<file path="config.mk">
export PLATFORM = asap7
export DESIGN_NAME = demux64_1x8_wbuf
export DESIGN_NICKNAME = d
export VERILOG_FILES = /design/src/rtl/demux_pkg.sv /design/src/rtl/dec3_8.sv /design/src/rtl/demux64_1x8_wbuf.sv
export SDC_FILE = /design/constraint.sdc
export NUM_CORES = 1
export LEC_CHECK = 0
export BUFFER_PORTS_ARGS = -buffer_cell BUFx2_ASAP7_75t_R
export CAP_MARGIN = 10
export CORE_MARGIN = 2.5
export CORE_UTILIZATION = 42
export CORNER = BC
export DETAILED_ROUTE_END_ITERATION = 10
export PLACE_DENSITY_LB_ADDON = 0.15
export SLEW_MARGIN = 0
export SYNTH_ARGS = -nofsm -noshare
export SYNTH_HDL_FRONTEND = slang
export SYNTH_SLANG_ARGS = --single-unit
</file>
<file path="constraint.sdc">
# times in ps, capacitances in fF
create_clock -name clk -period 329 [get_ports clk]
set_clock_uncertainty 20 [all_clocks]
set_input_delay 32.9 -clock clk [delete_from_list [all_inputs] [get_ports clk]]
set_output_delay 32.9 -clock clk [all_outputs]
set_load 10 [all_outputs]
</file>
<file path="src/rtl/demux_pkg.sv">
// Shared constants and the queued write-request record for the 64-bit 1:8
// write demux with its in-order write buffer.
//   WIDTH : data width of each holding register
//   NREG  : number of holding registers (power of 2)
//   SELW  : register select width
//   DEPTH : write-FIFO entries (power of 2, >= 2)
//   PTRW  : FIFO pointer width, wraps naturally at DEPTH
//   CNTW  : occupancy counter width, holds 0..DEPTH
package demux_pkg;

    localparam int WIDTH = 64;
    localparam int NREG  = 8;
    localparam int SELW  = $clog2(NREG);
    localparam int DEPTH = 2;
    localparam int PTRW  = $clog2(DEPTH);
    localparam int CNTW  = PTRW + 1;

    typedef struct packed {
        logic [SELW-1:0]  sel;
        logic [WIDTH-1:0] data;
    } wr_req_t;

endpackage

</file>
<file path="src/rtl/dec3_8.sv">
// One-hot decoder with enable: onehot_o[i] = en_i & (sel_i == i).
// Ports:
//   en_i     : decoder enable, all outputs low when 0
//   sel_i    : binary index
//   onehot_o : one-hot decode of sel_i
module dec3_8 #(
    parameter int SELW = 3,
    parameter int NREG = 8
) (
    input  logic            en_i,
    input  logic [SELW-1:0] sel_i,
    output logic [NREG-1:0] onehot_o
);

    always_comb begin
        onehot_o = '0;
        for (int i = 0; i < NREG; i++) begin
            onehot_o[i] = en_i & (sel_i == SELW'(i));
        end
    end

endmodule

</file>
<file path="src/rtl/demux64_1x8_wbuf.sv">
// Write-side demux for the 64-bit 8:1 read mux. Write requests (sel, data) are
// queued in a small in-order FIFO and drained one per cycle into eight 64-bit
// holding registers whose packed contents feed the read mux inputs directly.
// Ports:
//   clk, rst_n : rising-edge clock, async active-low reset
//   wr_valid   : write request valid
//   wr_ready   : FIFO can accept; a transfer is wr_valid & wr_ready
//   wr_sel     : destination register index
//   wr_data    : write data
//   hold       : stall, no FIFO drain this cycle
//   flush      : synchronous discard of all queued writes (bank untouched)
//   Q          : packed bank, Q[i*WIDTH +: WIDTH] = register i
//   pend       : pend[i] = 1 while a queued entry targets register i
//   count      : FIFO occupancy
//
// Handshake: a write transfers on a rising edge where wr_valid & wr_ready;
// wr_ready depends only on occupancy and flush, never on wr_valid, and the
// producer must hold wr_sel/wr_data stable while wr_valid waits for wr_ready.
module demux64_1x8_wbuf
    import demux_pkg::*;
(
    input  logic                  clk,
    input  logic                  rst_n,
    input  logic                  wr_valid,
    output logic                  wr_ready,
    input  logic [SELW-1:0]       wr_sel,
    input  logic [WIDTH-1:0]      wr_data,
    input  logic                  hold,
    input  logic                  flush,
    output logic [NREG*WIDTH-1:0] Q,
    output logic [NREG-1:0]       pend,
    output logic [CNTW-1:0]       count
);

    localparam logic [CNTW-1:0] DEPTH_C = CNTW'(DEPTH);

    wr_req_t          fifo_q [DEPTH];
    logic [PTRW-1:0]  head_q, head_d;
    logic [PTRW-1:0]  tail_q, tail_d;
    logic [CNTW-1:0]  count_q, count_d;
    logic [WIDTH-1:0] bank_q [NREG];

    logic             push;
    logic             drain;
    wr_req_t          head_req;
    logic [NREG-1:0]  bank_we;
    logic [DEPTH-1:0] entry_valid;
    logic [NREG-1:0]  entry_onehot [DEPTH];

    assign wr_ready = (count_q < DEPTH_C) & ~flush;
    assign push     = wr_valid & wr_ready;
    // flush suppresses the drain so the bank is left exactly as it was.
    assign drain    = (count_q != '0) & ~hold & ~flush;
    assign head_req = fifo_q[head_q];
    assign count    = count_q;

    // Pointer / occupancy next state; flush overrides push and drain.
    always_comb begin
        head_d  = head_q;
        tail_d  = tail_q;
        count_d = count_q;
        if (flush) begin
            head_d  = '0;
            tail_d  = '0;
            count_d = '0;
        end else begin
            if (push)  tail_d = tail_q + PTRW'(1);
            if (drain) head_d = head_q + PTRW'(1);
            case ({push, drain})
                2'b10:   count_d = count_q + CNTW'(1);
                2'b01:   count_d = count_q - CNTW'(1);
                default: count_d = count_q;
            endcase
        end
    end

    always_ff @(posedge clk or negedge rst_n) begin
        if (!rst_n) begin
            head_q  <= '0;
            tail_q  <= '0;
            count_q <= '0;
        end else begin
            head_q  <= head_d;
            tail_q  <= tail_d;
            count_q <= count_d;
        end
    end

    always_ff @(posedge clk or negedge rst_n) begin
        if (!rst_n) begin
            for (int j = 0; j < DEPTH; j++) fifo_q[j] <= '0;
        end else if (push) begin
            fifo_q[tail_q] <= '{sel: wr_sel, data: wr_data};
        end
    end

    // An entry is live when its distance from head is below the occupancy.
    // Each live entry decodes its target, and the OR of those gives pend.
    for (genvar j = 0; j < DEPTH; j++) begin : g_entry
        localparam logic [PTRW-1:0] IDX = PTRW'(j);
        logic [PTRW-1:0] offs;
        assign offs           = IDX - head_q;
        assign entry_valid[j] = {1'b0, offs} < count_q;

        dec3_8 #(.SELW(SELW), .NREG(NREG)) u_pend_dec (
            .en_i     (entry_valid[j]),
            .sel_i    (fifo_q[j].sel),
            .onehot_o (entry_onehot[j])
        );
    end

    always_comb begin
        pend = '0;
        for (int j = 0; j < DEPTH; j++) pend = pend | entry_onehot[j];
    end

    dec3_8 #(.SELW(SELW), .NREG(NREG)) u_bank_dec (
        .en_i     (drain),
        .sel_i    (head_req.sel),
        .onehot_o (bank_we)
    );

    always_ff @(posedge clk or negedge rst_n) begin
        if (!rst_n) begin
            for (int i = 0; i < NREG; i++) bank_q[i] <= '0;
        end else begin
            for (int i = 0; i < NREG; i++) begin
                if (bank_we[i]) bank_q[i] <= head_req.data;
            end
        end
    end

    for (genvar i = 0; i < NREG; i++) begin : g_q
        assign Q[i*WIDTH +: WIDTH] = bank_q[i];
    end

endmodule

</file>
==> results of run 1 <==
==> critical path: stages, from the launching register on <==
cell and delay (ps):
DFFASRHQNx1 46, BUFx10 25, AO21x1 27, AND2x2 18
AO33x2 31, BUFx2 24
==> metal layers <==
layer,track usage,wire length [µm]
M5,0.0205,459
M4,0.0425,1500
M2,0.235,4380
M3,0.196,5500
M7,0,0
M6,0,0
==> flip-flops by register name, indices dropped and copies added (netlist names) <==
| register | cells |
|---|---|
| tail_q | 1 |
| head_q | 1 |
| fifo_q | 134 |
| Q | 512 |
| count | 2 |
==> Yosys cell counts, drive strengths merged <==
cell and instances:
DFFASRHQN 650, INV 578, AO21 396, NOR2 336, OA21 315, NAND2 313
BUF 162, AND2 76, AOI21 10, OR3 7, AND3 4, AO211 4
AO32 4, AO33 4, AND4 2, OA211 2, XNOR2 2, AOI211 1
NOR3 1, OAI21 1, TIEHI 1
==> cells in the final DEF, fill, tap and decap left out, drive strengths merged <==
master	Yosys	final
OAI21	1	1
NOR2	336	336
AO21	396	396
TIEHI	1	650
XNOR2	2	2
AO33	4	4
AND3	4	4
OA211	2	2
OA21	315	315
DFFASRHQN	650	650
CKINVDC	0	2
AOI211	1	1
AND2	76	76
INV	578	584
BUF	162	1099
AO211	4	4
AOI21	10	10
AND4	2	2
AO32	4	4
OR3	7	7
NOR3	1	1
NAND2	313	313
==> stage by stage <==
stage,cell area [µm²],hold slack (ps)
6_report,541,4.37
5_1_grt,541,2.37
4_1_cts,541,0.0918
3_5_place_dp,500,26.0
3_3_place_gp,500,24.2
2_1_floorplan,458,-4.00
==> final cells by class <==
type | count | share of cell area
Tie cell | 650 | 0.0525
Timing Repair Buffer | 1046 | 0.148
Tap cell | 293 | 0.0158
Clock buffer | 53 | 0.0255
Multi-Input combinational cell | 1478 | 0.254
Clock inverter | 8 | 0.00216
Inverter | 578 | 0.0468
Sequential cell | 650 | 0.455
==> cells by family after synthesis <==
kind of cell | count (synthesis) | synth area share
buffers and inverters | 740 | 0.106
AND/OR/NAND/NOR | 739 | 0.151
AO/OA/AOI/OAI | 737 | 0.168
flip-flops | 650 | 0.574
XOR/XNOR | 2 | 0.000747
other | 1 | 0.000102
==> report_power, final <==
group	total [W]	internal [W]	switching (W)
Sequential	0.00584	0.00487	0.000977
Combinational	0.00901	0.00301	0.00600
Clock	0.00225	0.00118	0.00106
Total	0.0171	0.00906	0.00804
==> repair_timing <==
action                                  CTS  global route
setup buffers                             0             1
hold buffers                            358             2
endpoints found under the setup margin    2             4
pin swaps                                 0             0
endpoints found under the hold margin   225             3
==> worst paths after layout <==
path	startpoint	to	slack (ps)	cells past startpoint
min	rst_n	Q[104]$_DFFE_PN0P_	4	5
min reg2reg	fifo_q[54]$_DFFE_PN0P_	fifo_q[54]$_DFFE_PN0P_	28	2
max reg2reg	head_q$_DFFE_PN0P_	Q[425]$_DFFE_PN0P_	38	8
max	head_q$_DFFE_PN0P_	pend[2]	15	5
min in group clk	wr_data[47]	fifo_q[47]$_DFFE_PN0P_	6	6
max in group asynchronous	rst_n	Q[336]$_DFFE_PN0P_	213	5
==> results.md, run 1 <==
| Item | Reported |
|---|---|
| Result of the run | finished clean |
| Initial Utilization | 0.426 |
| Number of setup violations in the final report | 0 |
| Largest net degree at the start of global routing | 88 |
| Flop and latch count out of synthesis | 650 |
| Cts bufs inserted | 36 |
| Synthesized area | 429 µm² |
| Count of final hold-check violations | 0 |
| All-layer global routing usage | 0.100 |
| Cell types occupying the most area after synthesis | DFFASRHQNx1, OA21x2, NOR2x1, NAND2x1, INVx1 |
| Number of distinct library cells after synthesis | 29 |
| Crit Path Class | flip-flop to primary output |
| Highest attainable clock frequency | 3180 MHz |
| Fraction of synthesized cell area taken by the top area cell type | 0.574 |
| Routability cong. | 0.554 |
| Wire length of the first global-routing pass | 17,000 µm |
| Via count of the first global-routing pass | 26,700 |
| Site row count | 117 |
| Core Region | 1010 µm² |
| Unrepaired setup endpoints after global routing | no |
| Via count of the routed design | 30,800 |
| Placed wire-length estimate | 8530 µm |
| Fraction of the yosys area taken by sequential cells | 0.574 |
| DRC marker count from the first detailed-route iteration | 904 |
| Number of detailed-route iterations in the first pass | 4 |
| Die Y | 37.0 µm |
| Lkg Pwr | 270 nW |
| Critical path arrival | 261 ps |
| Count of clock tree sinks | 650 |
| Clock input transition at the sequential cells of the worst setup and hold paths | 14 ps |
| Ports placed on the boundary | 595 |
| Transition time at the pin with the least slew margin | 196 ps |
| TritonCTS clock tree | built |
| Total overflow reported by the global router | 0 |
| Path type of the worst min-delay path | input port to asynchronous set/reset pin |
| Part of the cycle the worst path needs | 0.954 |
| Die area | 1370 µm² |
| Total DRC errors in the routed layout | 0 |
| Power per Cell Area | 31,600 nW/µm² |
| Buffers from clock root to sink, at most | 3 |
| Post-synth top area cell | DFFASRHQNx1 |
| Insertion delay to the later sink of the worst-skew pair | 73 ps |
| Layout cell share with drive strength beyond 1 | 0.366 |
| Number of fill cells | 5,557 |
| Required time at the endpoint of the critical path | 276 ps |
| Element type at the critical path end | primary output |
| Post-Place Worst Slack | 58.2 ps |
| Total area of sequential cells | 246 µm² |
| Final max-slew violation count | 0 |
| Multi-input gate area | 138 µm² |
| Accumulated negative setup slack | 0 ps |
| Headroom to the max-slew limit | 0.387 |
| Wire length per cell after detailed routing | 2.49 µm |
| Average cell area after synthesis | 0.150 µm² |
| Post-synthesis instance total | 2,869 |
| Worst setup slack after layout | 15.0 ps |
| Root buffer cell | BUFx8 |
| Max H-tree Level | 2 |
| Count of port buffers added during placement | 594 |
| Count of yosys warnings during synthesis | 1 |
| Final Non-Filler Cells | 4,756 |
| Area added between synthesis and finish | 26.1% |
| Antenna diode instance count | 0 |
| Placed Cells | 4,334 |
| Average via count per standard cell | 6.48 |
| VDD IR max | 13.3 mV |
| Antenna-violating nets left | 0 |
| Final core occ | 0.537 |
| Total power of the final layout | 0.0171 W |
| Nets | 4,512 |
| Die Span X | 37.0 µm |
| Total Wirelength | 11,800 µm |
| Final min period | 314 ps |
| Peak fanout along the critical path | 62 |
| Max Cap Violations | 0 |
| Nature of the critical path startpoint | flip-flop |
No activity file was read; power rests on OpenSTA's default activity.
==> inputs of run 2 (changes only) <==
--- a/config.mk
+++ b/config.mk
@@ -5,6 +5,7 @@
 export SDC_FILE = /design/constraint.sdc
 export NUM_CORES = 1
 export LEC_CHECK = 0
+export ABC_AREA = 1
 export BUFFER_PORTS_ARGS = -buffer_cell BUFx2_ASAP7_75t_R
 export CAP_MARGIN = 10
 export CORE_MARGIN = 2.5
==> run 2 against run 1 <==
Final cell count is 9.3% higher. Sequential power is 7.7% lower. Sequential share of layout area is 5.4 points lower. Worst setup slack worse by 7.3 ps. Sequential cell count stayed put. Critical path type is now flip-flop to flip-flop.
==> results.md, run 2 <==
| Item | Reported | Change |
|---|---|---|
| Initial Utilization | 0.424 | was 0.426 |
| Most instantiated library cell after synthesis | OAI21x1 | was DFFASRHQNx1 |
| Core Region | 1150 µm² | was 1010 µm² |
| Average cell area after synthesis | 0.151 µm² | was 0.150 µm² |
| Via count of the routed design | 35,900 | was 30,800 |
| Lkg Pwr | 285 nW | was 270 nW |
| DRC marker count from the first detailed-route iteration | 761 | was 904 |
| Final core occ | 0.536 | was 0.537 |
| Die Span X | 39.0 µm | was 37.0 µm |
| Fraction of synthesized cell area taken by the top area cell type | 0.506 | was 0.574 |
| Number of distinct library cells after synthesis | 27 | was 29 |
| Commonest cells after routing, fill and taps aside | BUFx2, OAI21x1, DFFASRHQNx1, TIEHIx1, INVx1 | was BUFx2, DFFASRHQNx1, TIEHIx1 |
| Final min period | 321 ps | was 314 ps |
| Fraction of the yosys area taken by sequential cells | 0.506 | was 0.574 |
| Nature of the critical path startpoint | flip-flop | unchanged |
| Max Cap Violations | 0 | unchanged |
| Total Wirelength | 14,500 µm | was 11,800 µm |
| Nets | 4,932 | was 4,512 |
| Die Y | 39.0 µm | was 37.0 µm |
| Routability cong. | 0.574 | was 0.554 |
| Count of yosys warnings during synthesis | 1 | unchanged |
| Layout cell share with drive strength beyond 1 | 0.273 | was 0.366 |
| Via count of the first global-routing pass | 31,700 | was 26,700 |
| VDD IR max | 14.4 mV | was 13.3 mV |
| Placed wire-length estimate | 10,800 µm | was 8530 µm |
| Largest net degree at the start of global routing | 66 | was 88 |
| Cts bufs inserted | 37 | was 36 |
| Placed Cells | 4,704 | was 4,334 |
| Worst setup slack after layout | 7.75 ps | was 15.0 ps |
| Total routed wire length on the M2 layer | 5390 µm | was 4380 µm |
| M4 wirelength from detailed routing | 1690 µm | was 1500 µm |
| Largest register FFs | 512 | unchanged |
| Transition time at the pin with the least slew margin | 271 ps | was 196 ps |
| Highest attainable clock frequency | 3110 MHz | was 3180 MHz |
| Post-synth top cells | OAI21x1, DFFASRHQNx1, INVx1 | was DFFASRHQNx1, INVx1, NOR2x1 |
| Required time at the endpoint of the critical path | 374 ps | was 276 ps |
| Crit Path Class | flip-flop to flip-flop | was flip-flop to primary output |
| Post-synthesis instance total | 3,228 | was 2,869 |
| Count of port buffers added during placement | 594 | unchanged |
| Part of the cycle the worst path needs | 0.976 | was 0.954 |
| Final max-slew violation count | 0 | unchanged |
| Count of clock tree sinks | 650 | unchanged |
| Antenna diode instance count | 0 | unchanged |
| Insertion delay to the later sink of the worst-skew pair | 74 ps | was 73 ps |
| Post-synth top area cell | DFFASRHQNx1 | unchanged |
| M3 wire length | 6890 µm | was 5500 µm |
| Count of final hold-check violations | 0 | unchanged |
| Number of fill cells | 6,258 | was 5,557 |
| Max H-tree Level | 2 | unchanged |
| Headroom to the max-slew limit | 0.153 | was 0.387 |
| Peak fanout along the critical path | 46 | was 62 |
| Cell types occupying the most area after synthesis | DFFASRHQNx1, OAI21x1, NAND3x1, NAND2x1, INVx1 | was DFFASRHQNx1, OA21x2, NOR2x1, NAND2x1, INVx1 |
| Ports placed on the boundary | 595 | unchanged |
| TritonCTS clock tree | built | unchanged |
| Path type of the worst min-delay path | input port to asynchronous set/reset pin | unchanged |
| Proportion of register bits with asynchronous set or reset after synthesis | 1.00 | unchanged |
| Element type at the critical path end | flip-flop | was primary output |
| Total overflow reported by the global router | 0 | unchanged |
| Total DRC errors in the routed layout | 0 | unchanged |
| Area added between synthesis and finish | 26.2% | was 26.1% |
| Final Non-Filler Cells | 5,199 | was 4,756 |
| Synthesized area | 487 µm² | was 429 µm² |
| Critical path arrival | 366 ps | was 261 ps |
| Average via count per standard cell | 6.91 | was 6.48 |
| Final hold slack | 5.42 ps | was 4.37 ps |
| Number of setup violations in the final report | 0 | unchanged |
| All-layer global routing usage | 0.112 | was 0.100 |
| Number of detailed-route iterations in the first pass | 6 | was 4 |
| Wire length per cell after detailed routing | 2.79 µm | was 2.49 µm |
| Post-Place Worst Slack | 26.7 ps | was 58.2 ps |
| Power per Cell Area | 34,100 nW/µm² | was 31,600 nW/µm² |
| Die area | 1520 µm² | was 1370 µm² |
| Clock input transition at the sequential cells of the worst setup and hold paths | 15 ps | was 14 ps |
| Flop and latch count out of synthesis | 650 | unchanged |
| Result of the run | finished clean | unchanged |
| Accumulated negative setup slack | 0 ps | unchanged |
| Synth Flop Type | DFFASRHQNx1 | unchanged |
| Antenna-violating nets left | 0 | unchanged |
| Root buffer cell | BUFx8 | unchanged |
| Site row count | 125 | was 117 |
| Wire length of the first global-routing pass | 21,000 µm | was 17,000 µm |
| Buffers from clock root to sink, at most | 3 | unchanged |
| Most common cell after layout, fill and taps aside | BUFx2 | unchanged |
[run 2: stage by stage]
step | power, W | area, µm²
detailed placement | 0.0185 | 567
CTS | 0.0210 | 613
global placement | 0.0184 | 567
floorplan | 0.0158 | 515
finish | 0.0209 | 614
global route | 0.0216 | 614
[run 2: worst paths after layout]
path | start | to | slack (ps) | cells past startpoint
worst max-delay path | head_q$_DFFE_PN0P_ | Q[25]$_DFFE_PN0P_ | 8 | 8
worst min-delay path | rst_n | Q[296]$_DFFE_PN0P_ | 5 | 5
worst max register to register | head_q$_DFFE_PN0P_ | Q[25]$_DFFE_PN0P_ | 8 | 8
worst min register to register | Q[56]$_DFFE_PN0P_ | Q[56]$_DFFE_PN0P_ | 24 | 3
max in group asynchronous | rst_n | Q[60]$_DFFE_PN0P_ | 146 | 6
min in group clk | wr_data[41] | fifo_q[108]$_DFFE_PN0P_ | 8 | 6
[run 2: area by class of cell]
cell class | count | area, µm² | area share
clock buffer | 51 | 13.7 | 0.0224
clock inverter | 14 | 1.60 | 0.00261
inverter | 597 | 26.3 | 0.0428
multi-input combinational | 1751 | 197 | 0.320
sequential | 650 | 246 | 0.401
tap | 313 | 9.13 | 0.0149
tie | 650 | 28.4 | 0.0463
timing repair buffer | 1172 | 91.9 | 0.150
timing repair inverter | 1 | 0.0583 | 0.0000949
[run 2: critical path, stage by stage, from the launching register on]
cell and delay (ps):
DFFASRHQNx1 48, BUFx6f 17, BUFx3 16, NAND2x1 10, NAND2x2 24, NAND2x2 18, BUFx6f 20, OAI21x1 41
OAI21x1 13
[run 2: logic make-up (layout without fill, tap and decap cells)]
family / after synthesis / count (layout) / share of synthesized area
other cells: 1 / 650 / 0.0000899
simple gates: 831 / 831 / 0.190
buf+inv: 826 / 1835 / 0.0914
compound gates: 919 / 919 / 0.212
flops: 650 / 650 / 0.506
xor+xnor: 1 / 1 / 0.000330
[run 2: report_power, final]
group          switching [W]  total, W  internal (W)  leakage (nW)
registers           0.000600   0.00539       0.00479          70.6
clock network        0.00111   0.00230       0.00119          14.4
logic                0.00994    0.0132       0.00330           199
[run 2: what timing repair did]
| action | in CTS | in global routing |
|---|---|---|
| hold endpoints to repair | 637 | 0 |
| endpoints found under the setup margin | 8 | 159 |
| hold buffers | 420 | 0 |
| cloned | 0 | 1 |
| gates resized for setup | 0 | 9 |
| pin swaps | 0 | 1 |
| setup buffers | 1 | 9 |
[run 2: per-layer routing]
| layer | global-route usage | part of all wire |
|---|---|---|
| M6 | 0 | 0 |
| M2 | 0.261 | 0.37 |
| M7 | 0 | 0 |
| M5 | 0.0242 | 0.038 |
| M4 | 0.0429 | 0.12 |
| M3 | 0.221 | 0.47 |
==> inputs of run 3 (changes only) <==
--- a/config.mk
+++ b/config.mk
@@ -8,7 +8,6 @@
 export ABC_AREA = 1
 export BUFFER_PORTS_ARGS = -buffer_cell BUFx2_ASAP7_75t_R
 export CAP_MARGIN = 10
-export CORE_MARGIN = 2.5
 export CORE_UTILIZATION = 42
 export CORNER = BC
 export DETAILED_ROUTE_END_ITERATION = 10
==> run 3 against run 2 <==
Register-to-register slack lost 3 ps. Critical path depth shrank 1. Hold slack gained 1.2 ps. Sequential share of layout area shrank 0.068 points. Die area shrank 15%. Wire length shrank 5.7%. Largest cell class unchanged. Final cell count grew 0.52%. Sequential power is essentially flat.
==> results.md, run 3 (synthesis results as in run 2) <==
| Item | Reported | Change |
|---|---|---|
| Result of the run | finished clean | unchanged |
| Power per Cell Area | 34,000 nW/µm² | was 34,100 nW/µm² |
| Total routed wire length on the M2 layer | 5220 µm | was 5390 µm |
| Max H-tree Level | 2 | unchanged |
| CP Buf/Inv Count | 2 | was 3 |
| Die Span X | 36.0 µm | was 39.0 µm |
| Nature of the critical path startpoint | flip-flop | unchanged |
| Via count of the first global-routing pass | 32,200 | was 31,700 |
| Total overflow reported by the global router | 0 | unchanged |
| Insertion delay to the later sink of the worst-skew pair | 78 ps | was 74 ps |
| Largest net degree at the start of global routing | 63 | was 66 |
| Critical path arrival | 371 ps | was 366 ps |
| Core Region | 1150 µm² | unchanged |
| Clock group share of total power | 0.110 | about the same |
| Wire length per cell after detailed routing | 2.62 µm | was 2.79 µm |
| Count of clock tree sinks | 650 | unchanged |
| Die Y | 36.0 µm | was 39.0 µm |
| M4 wirelength from detailed routing | 1520 µm | was 1690 µm |
| Ports placed on the boundary | 595 | unchanged |
| Required time at the endpoint of the critical path | 376 ps | was 374 ps |
| Area added between synthesis and finish | 26.5% | was 26.2% |
| Final max-slew violation count | 0 | unchanged |
| Placed Cells | 4,737 | was 4,704 |
| Element type at the critical path end | flip-flop | unchanged |
| Max Cap Violations | 0 | unchanged |
| VDD IR max | 10.9 mV | was 14.4 mV |
| Placed wire-length estimate | 10,100 µm | was 10,800 µm |
| Power spent charging and discharging nets | 0.0116 W | about the same |
| Buffers from clock root to sink, at most | 3 | unchanged |
| Peak fanout along the critical path | 39 | was 46 |
| Slowest cell delay on critical path | 55 ps | was 48 ps |
| Transition time at the pin with the least slew margin | 261 ps | was 271 ps |
| Initial Utilization | 0.424 | unchanged |
| Switching Fraction | 0.554 | was 0.557 |
| Wire length of the first global-routing pass | 20,100 µm | was 21,000 µm |
| Final hold slack | 6.66 ps | was 5.42 ps |
| Die area | 1300 µm² | was 1520 µm² |
| M3 wire length | 6530 µm | was 6890 µm |
| Total Wirelength | 13,700 µm | was 14,500 µm |
| Nets | 4,959 | was 4,932 |
| DRC marker count from the first detailed-route iteration | 623 | was 761 |
| Routability cong. | 0.568 | was 0.574 |
| Most common cell after layout, fill and taps aside | BUFx2 | unchanged |
| Number of fill cells | 6,162 | was 6,258 |
| Final Non-Filler Cells | 5,226 | was 5,199 |
| Crit Path Class | flip-flop to flip-flop | unchanged |
| Number of detailed-route iterations in the first pass | 5 | was 6 |
| Clock input transition at the sequential cells of the worst setup and hold paths | 14 ps | was 15 ps |
| Total power of the final layout | 0.0210 W | was 0.0209 W |
| Count of port buffers added during placement | 594 | unchanged |
| Layout cell share with drive strength beyond 1 | 0.276 | was 0.273 |
| Final min period | 324 ps | was 321 ps |
| TritonCTS clock tree | built | unchanged |
| Root buffer cell | BUFx8 | unchanged |
| Critical Path, Cell by Cell | INVx3 > NAND2x1 > NAND2x2 > NOR2x2 > BUFx6f > NAND3x1 > NAND2x1 | was BUFx6f > BUFx3 > NAND2x1 > NAND2x2 > NAND2x2 > BUFx6f > OAI21x1 > OAI21x1 |
| Internal power of the cells | 0.00935 W | was 0.00928 W |
| Highest attainable clock frequency | 3080 MHz | was 3110 MHz |
| Path type of the worst min-delay path | input port to flip-flop | was input port to asynchronous set/reset pin |
| Total DRC errors in the routed layout | 0 | unchanged |
| Antenna-violating nets left | 0 | unchanged |
| Fraction of power consumed by sequential logic | 0.257 | about the same |
| Headroom to the max-slew limit | 0.185 | was 0.153 |
| Accumulated negative setup slack | 0 ps | unchanged |
| Count of final hold-check violations | 0 | unchanged |
| Cell type group with the largest total delay on the critical path | simple AND/OR/NAND/NOR gates | was compound AO/OA/AOI/OAI gates |
| Site row count | 125 | unchanged |
| Via count of the routed design | 36,400 | was 35,900 |
| R2r setup slk | 5 ps | was 8 ps |
| Commonest cells after routing, fill and taps aside | BUFx2, OAI21x1, DFFASRHQNx1, TIEHIx1, INVx1 | unchanged |
| Lkg Pwr | 285 nW | about the same |
| Average via count per standard cell | 6.96 | was 6.91 |
| Number of setup violations in the final report | 0 | unchanged |
| All-layer global routing usage | 0.124 | was 0.112 |
| Share of power burned in combinational logic | 0.633 | about the same |
| Master of the slowest instance on the critical path | DFFASRHQNx1 | unchanged |
| Largest register FFs | 512 | unchanged |
| Cell repeated most along the worst path | NAND2x1 |  |
| Cts bufs inserted | 37 | unchanged |
| Antenna diode instance count | 0 | unchanged |
| Part of the cycle the worst path needs | 0.986 | was 0.976 |
[run 3: path summary, 6_finish.rpt]
kind / start / endpoint / cells after the start
max: head_q$_DFFE_PN0P_ / Q[215]$_DFFE_PN0P_ / 7
min reg2reg: Q[96]$_DFFE_PN0P_ / Q[96]$_DFFE_PN0P_ / 3
max in group asynchronous: rst_n / Q[60]$_DFFE_PN0P_ / 7
max reg2reg: head_q$_DFFE_PN0P_ / Q[215]$_DFFE_PN0P_ / 7
min: hold / head_q$_DFFE_PN0P_ / 7
min in group asynchronous: rst_n / fifo_q[69]$_DFFE_PN0P_ / 6
[run 3: metrics by stage]
step           setup WS [ps]   util  instance area, µm²
3_3_place_gp            24.6  0.497                 570
2_1_floorplan           92.1      -                 515
4_1_cts                 13.0  0.537                 615
6_report                4.54  0.537                 615
5_1_grt               -0.316  0.537                 615
3_5_place_dp            24.2  0.497                 570
[run 3: power groups by stage]
stage                     sequential [W]  combinational (W)  clock (W)
after floorplan                  0.00539             0.0104          0
after global placement           0.00545             0.0130          0
after detailed placement         0.00546             0.0130          0
after CTS                        0.00539             0.0133    0.00231
after global routing             0.00545             0.0137    0.00239
final                            0.00539             0.0133    0.00230
[run 3: tightest hold or removal path, stage by stage]
cell,delay (ps)
BUFx2,10
BUFx2,12
BUFx2,12
NOR2x1,8
NAND2x2,12
AND3x1,14
AO21x1,14
[run 3: final cells by class]
cell class,instances,area (µm²),area share
repair buffers,1200,94.1,0.153
inverters,597,26.3,0.0428
well taps,313,9.13,0.0148
multi-input cells,1751,196,0.319
flip-flops and latches,650,246,0.400
clock buffers,53,13.7,0.0223
tie cells,650,28.4,0.0462
clock inverters,12,1.12,0.00182
[run 3: routing by layer]
| metal | part of all wire | vias to the layer above | global-route usage |
|---|---|---|---|
| M7 | 0 | - | 0 |
| M6 | 0 | 0 | 0 |
| M5 | 0.031 | 2 | 0.0249 |
| M4 | 0.11 | 399 | 0.0342 |
| M3 | 0.48 | 2395 | 0.245 |
| M2 | 0.38 | 20800 | 0.307 |
| M1 | - | 12700 | - |
[run 3: what timing repair did]
item,4_1_cts,5_1_grt
hold buffers,423,0
setup buffers,0,1
setup endpoints to repair,0,28
endpoints found under the hold margin,315,0
gates resized for setup,0,1
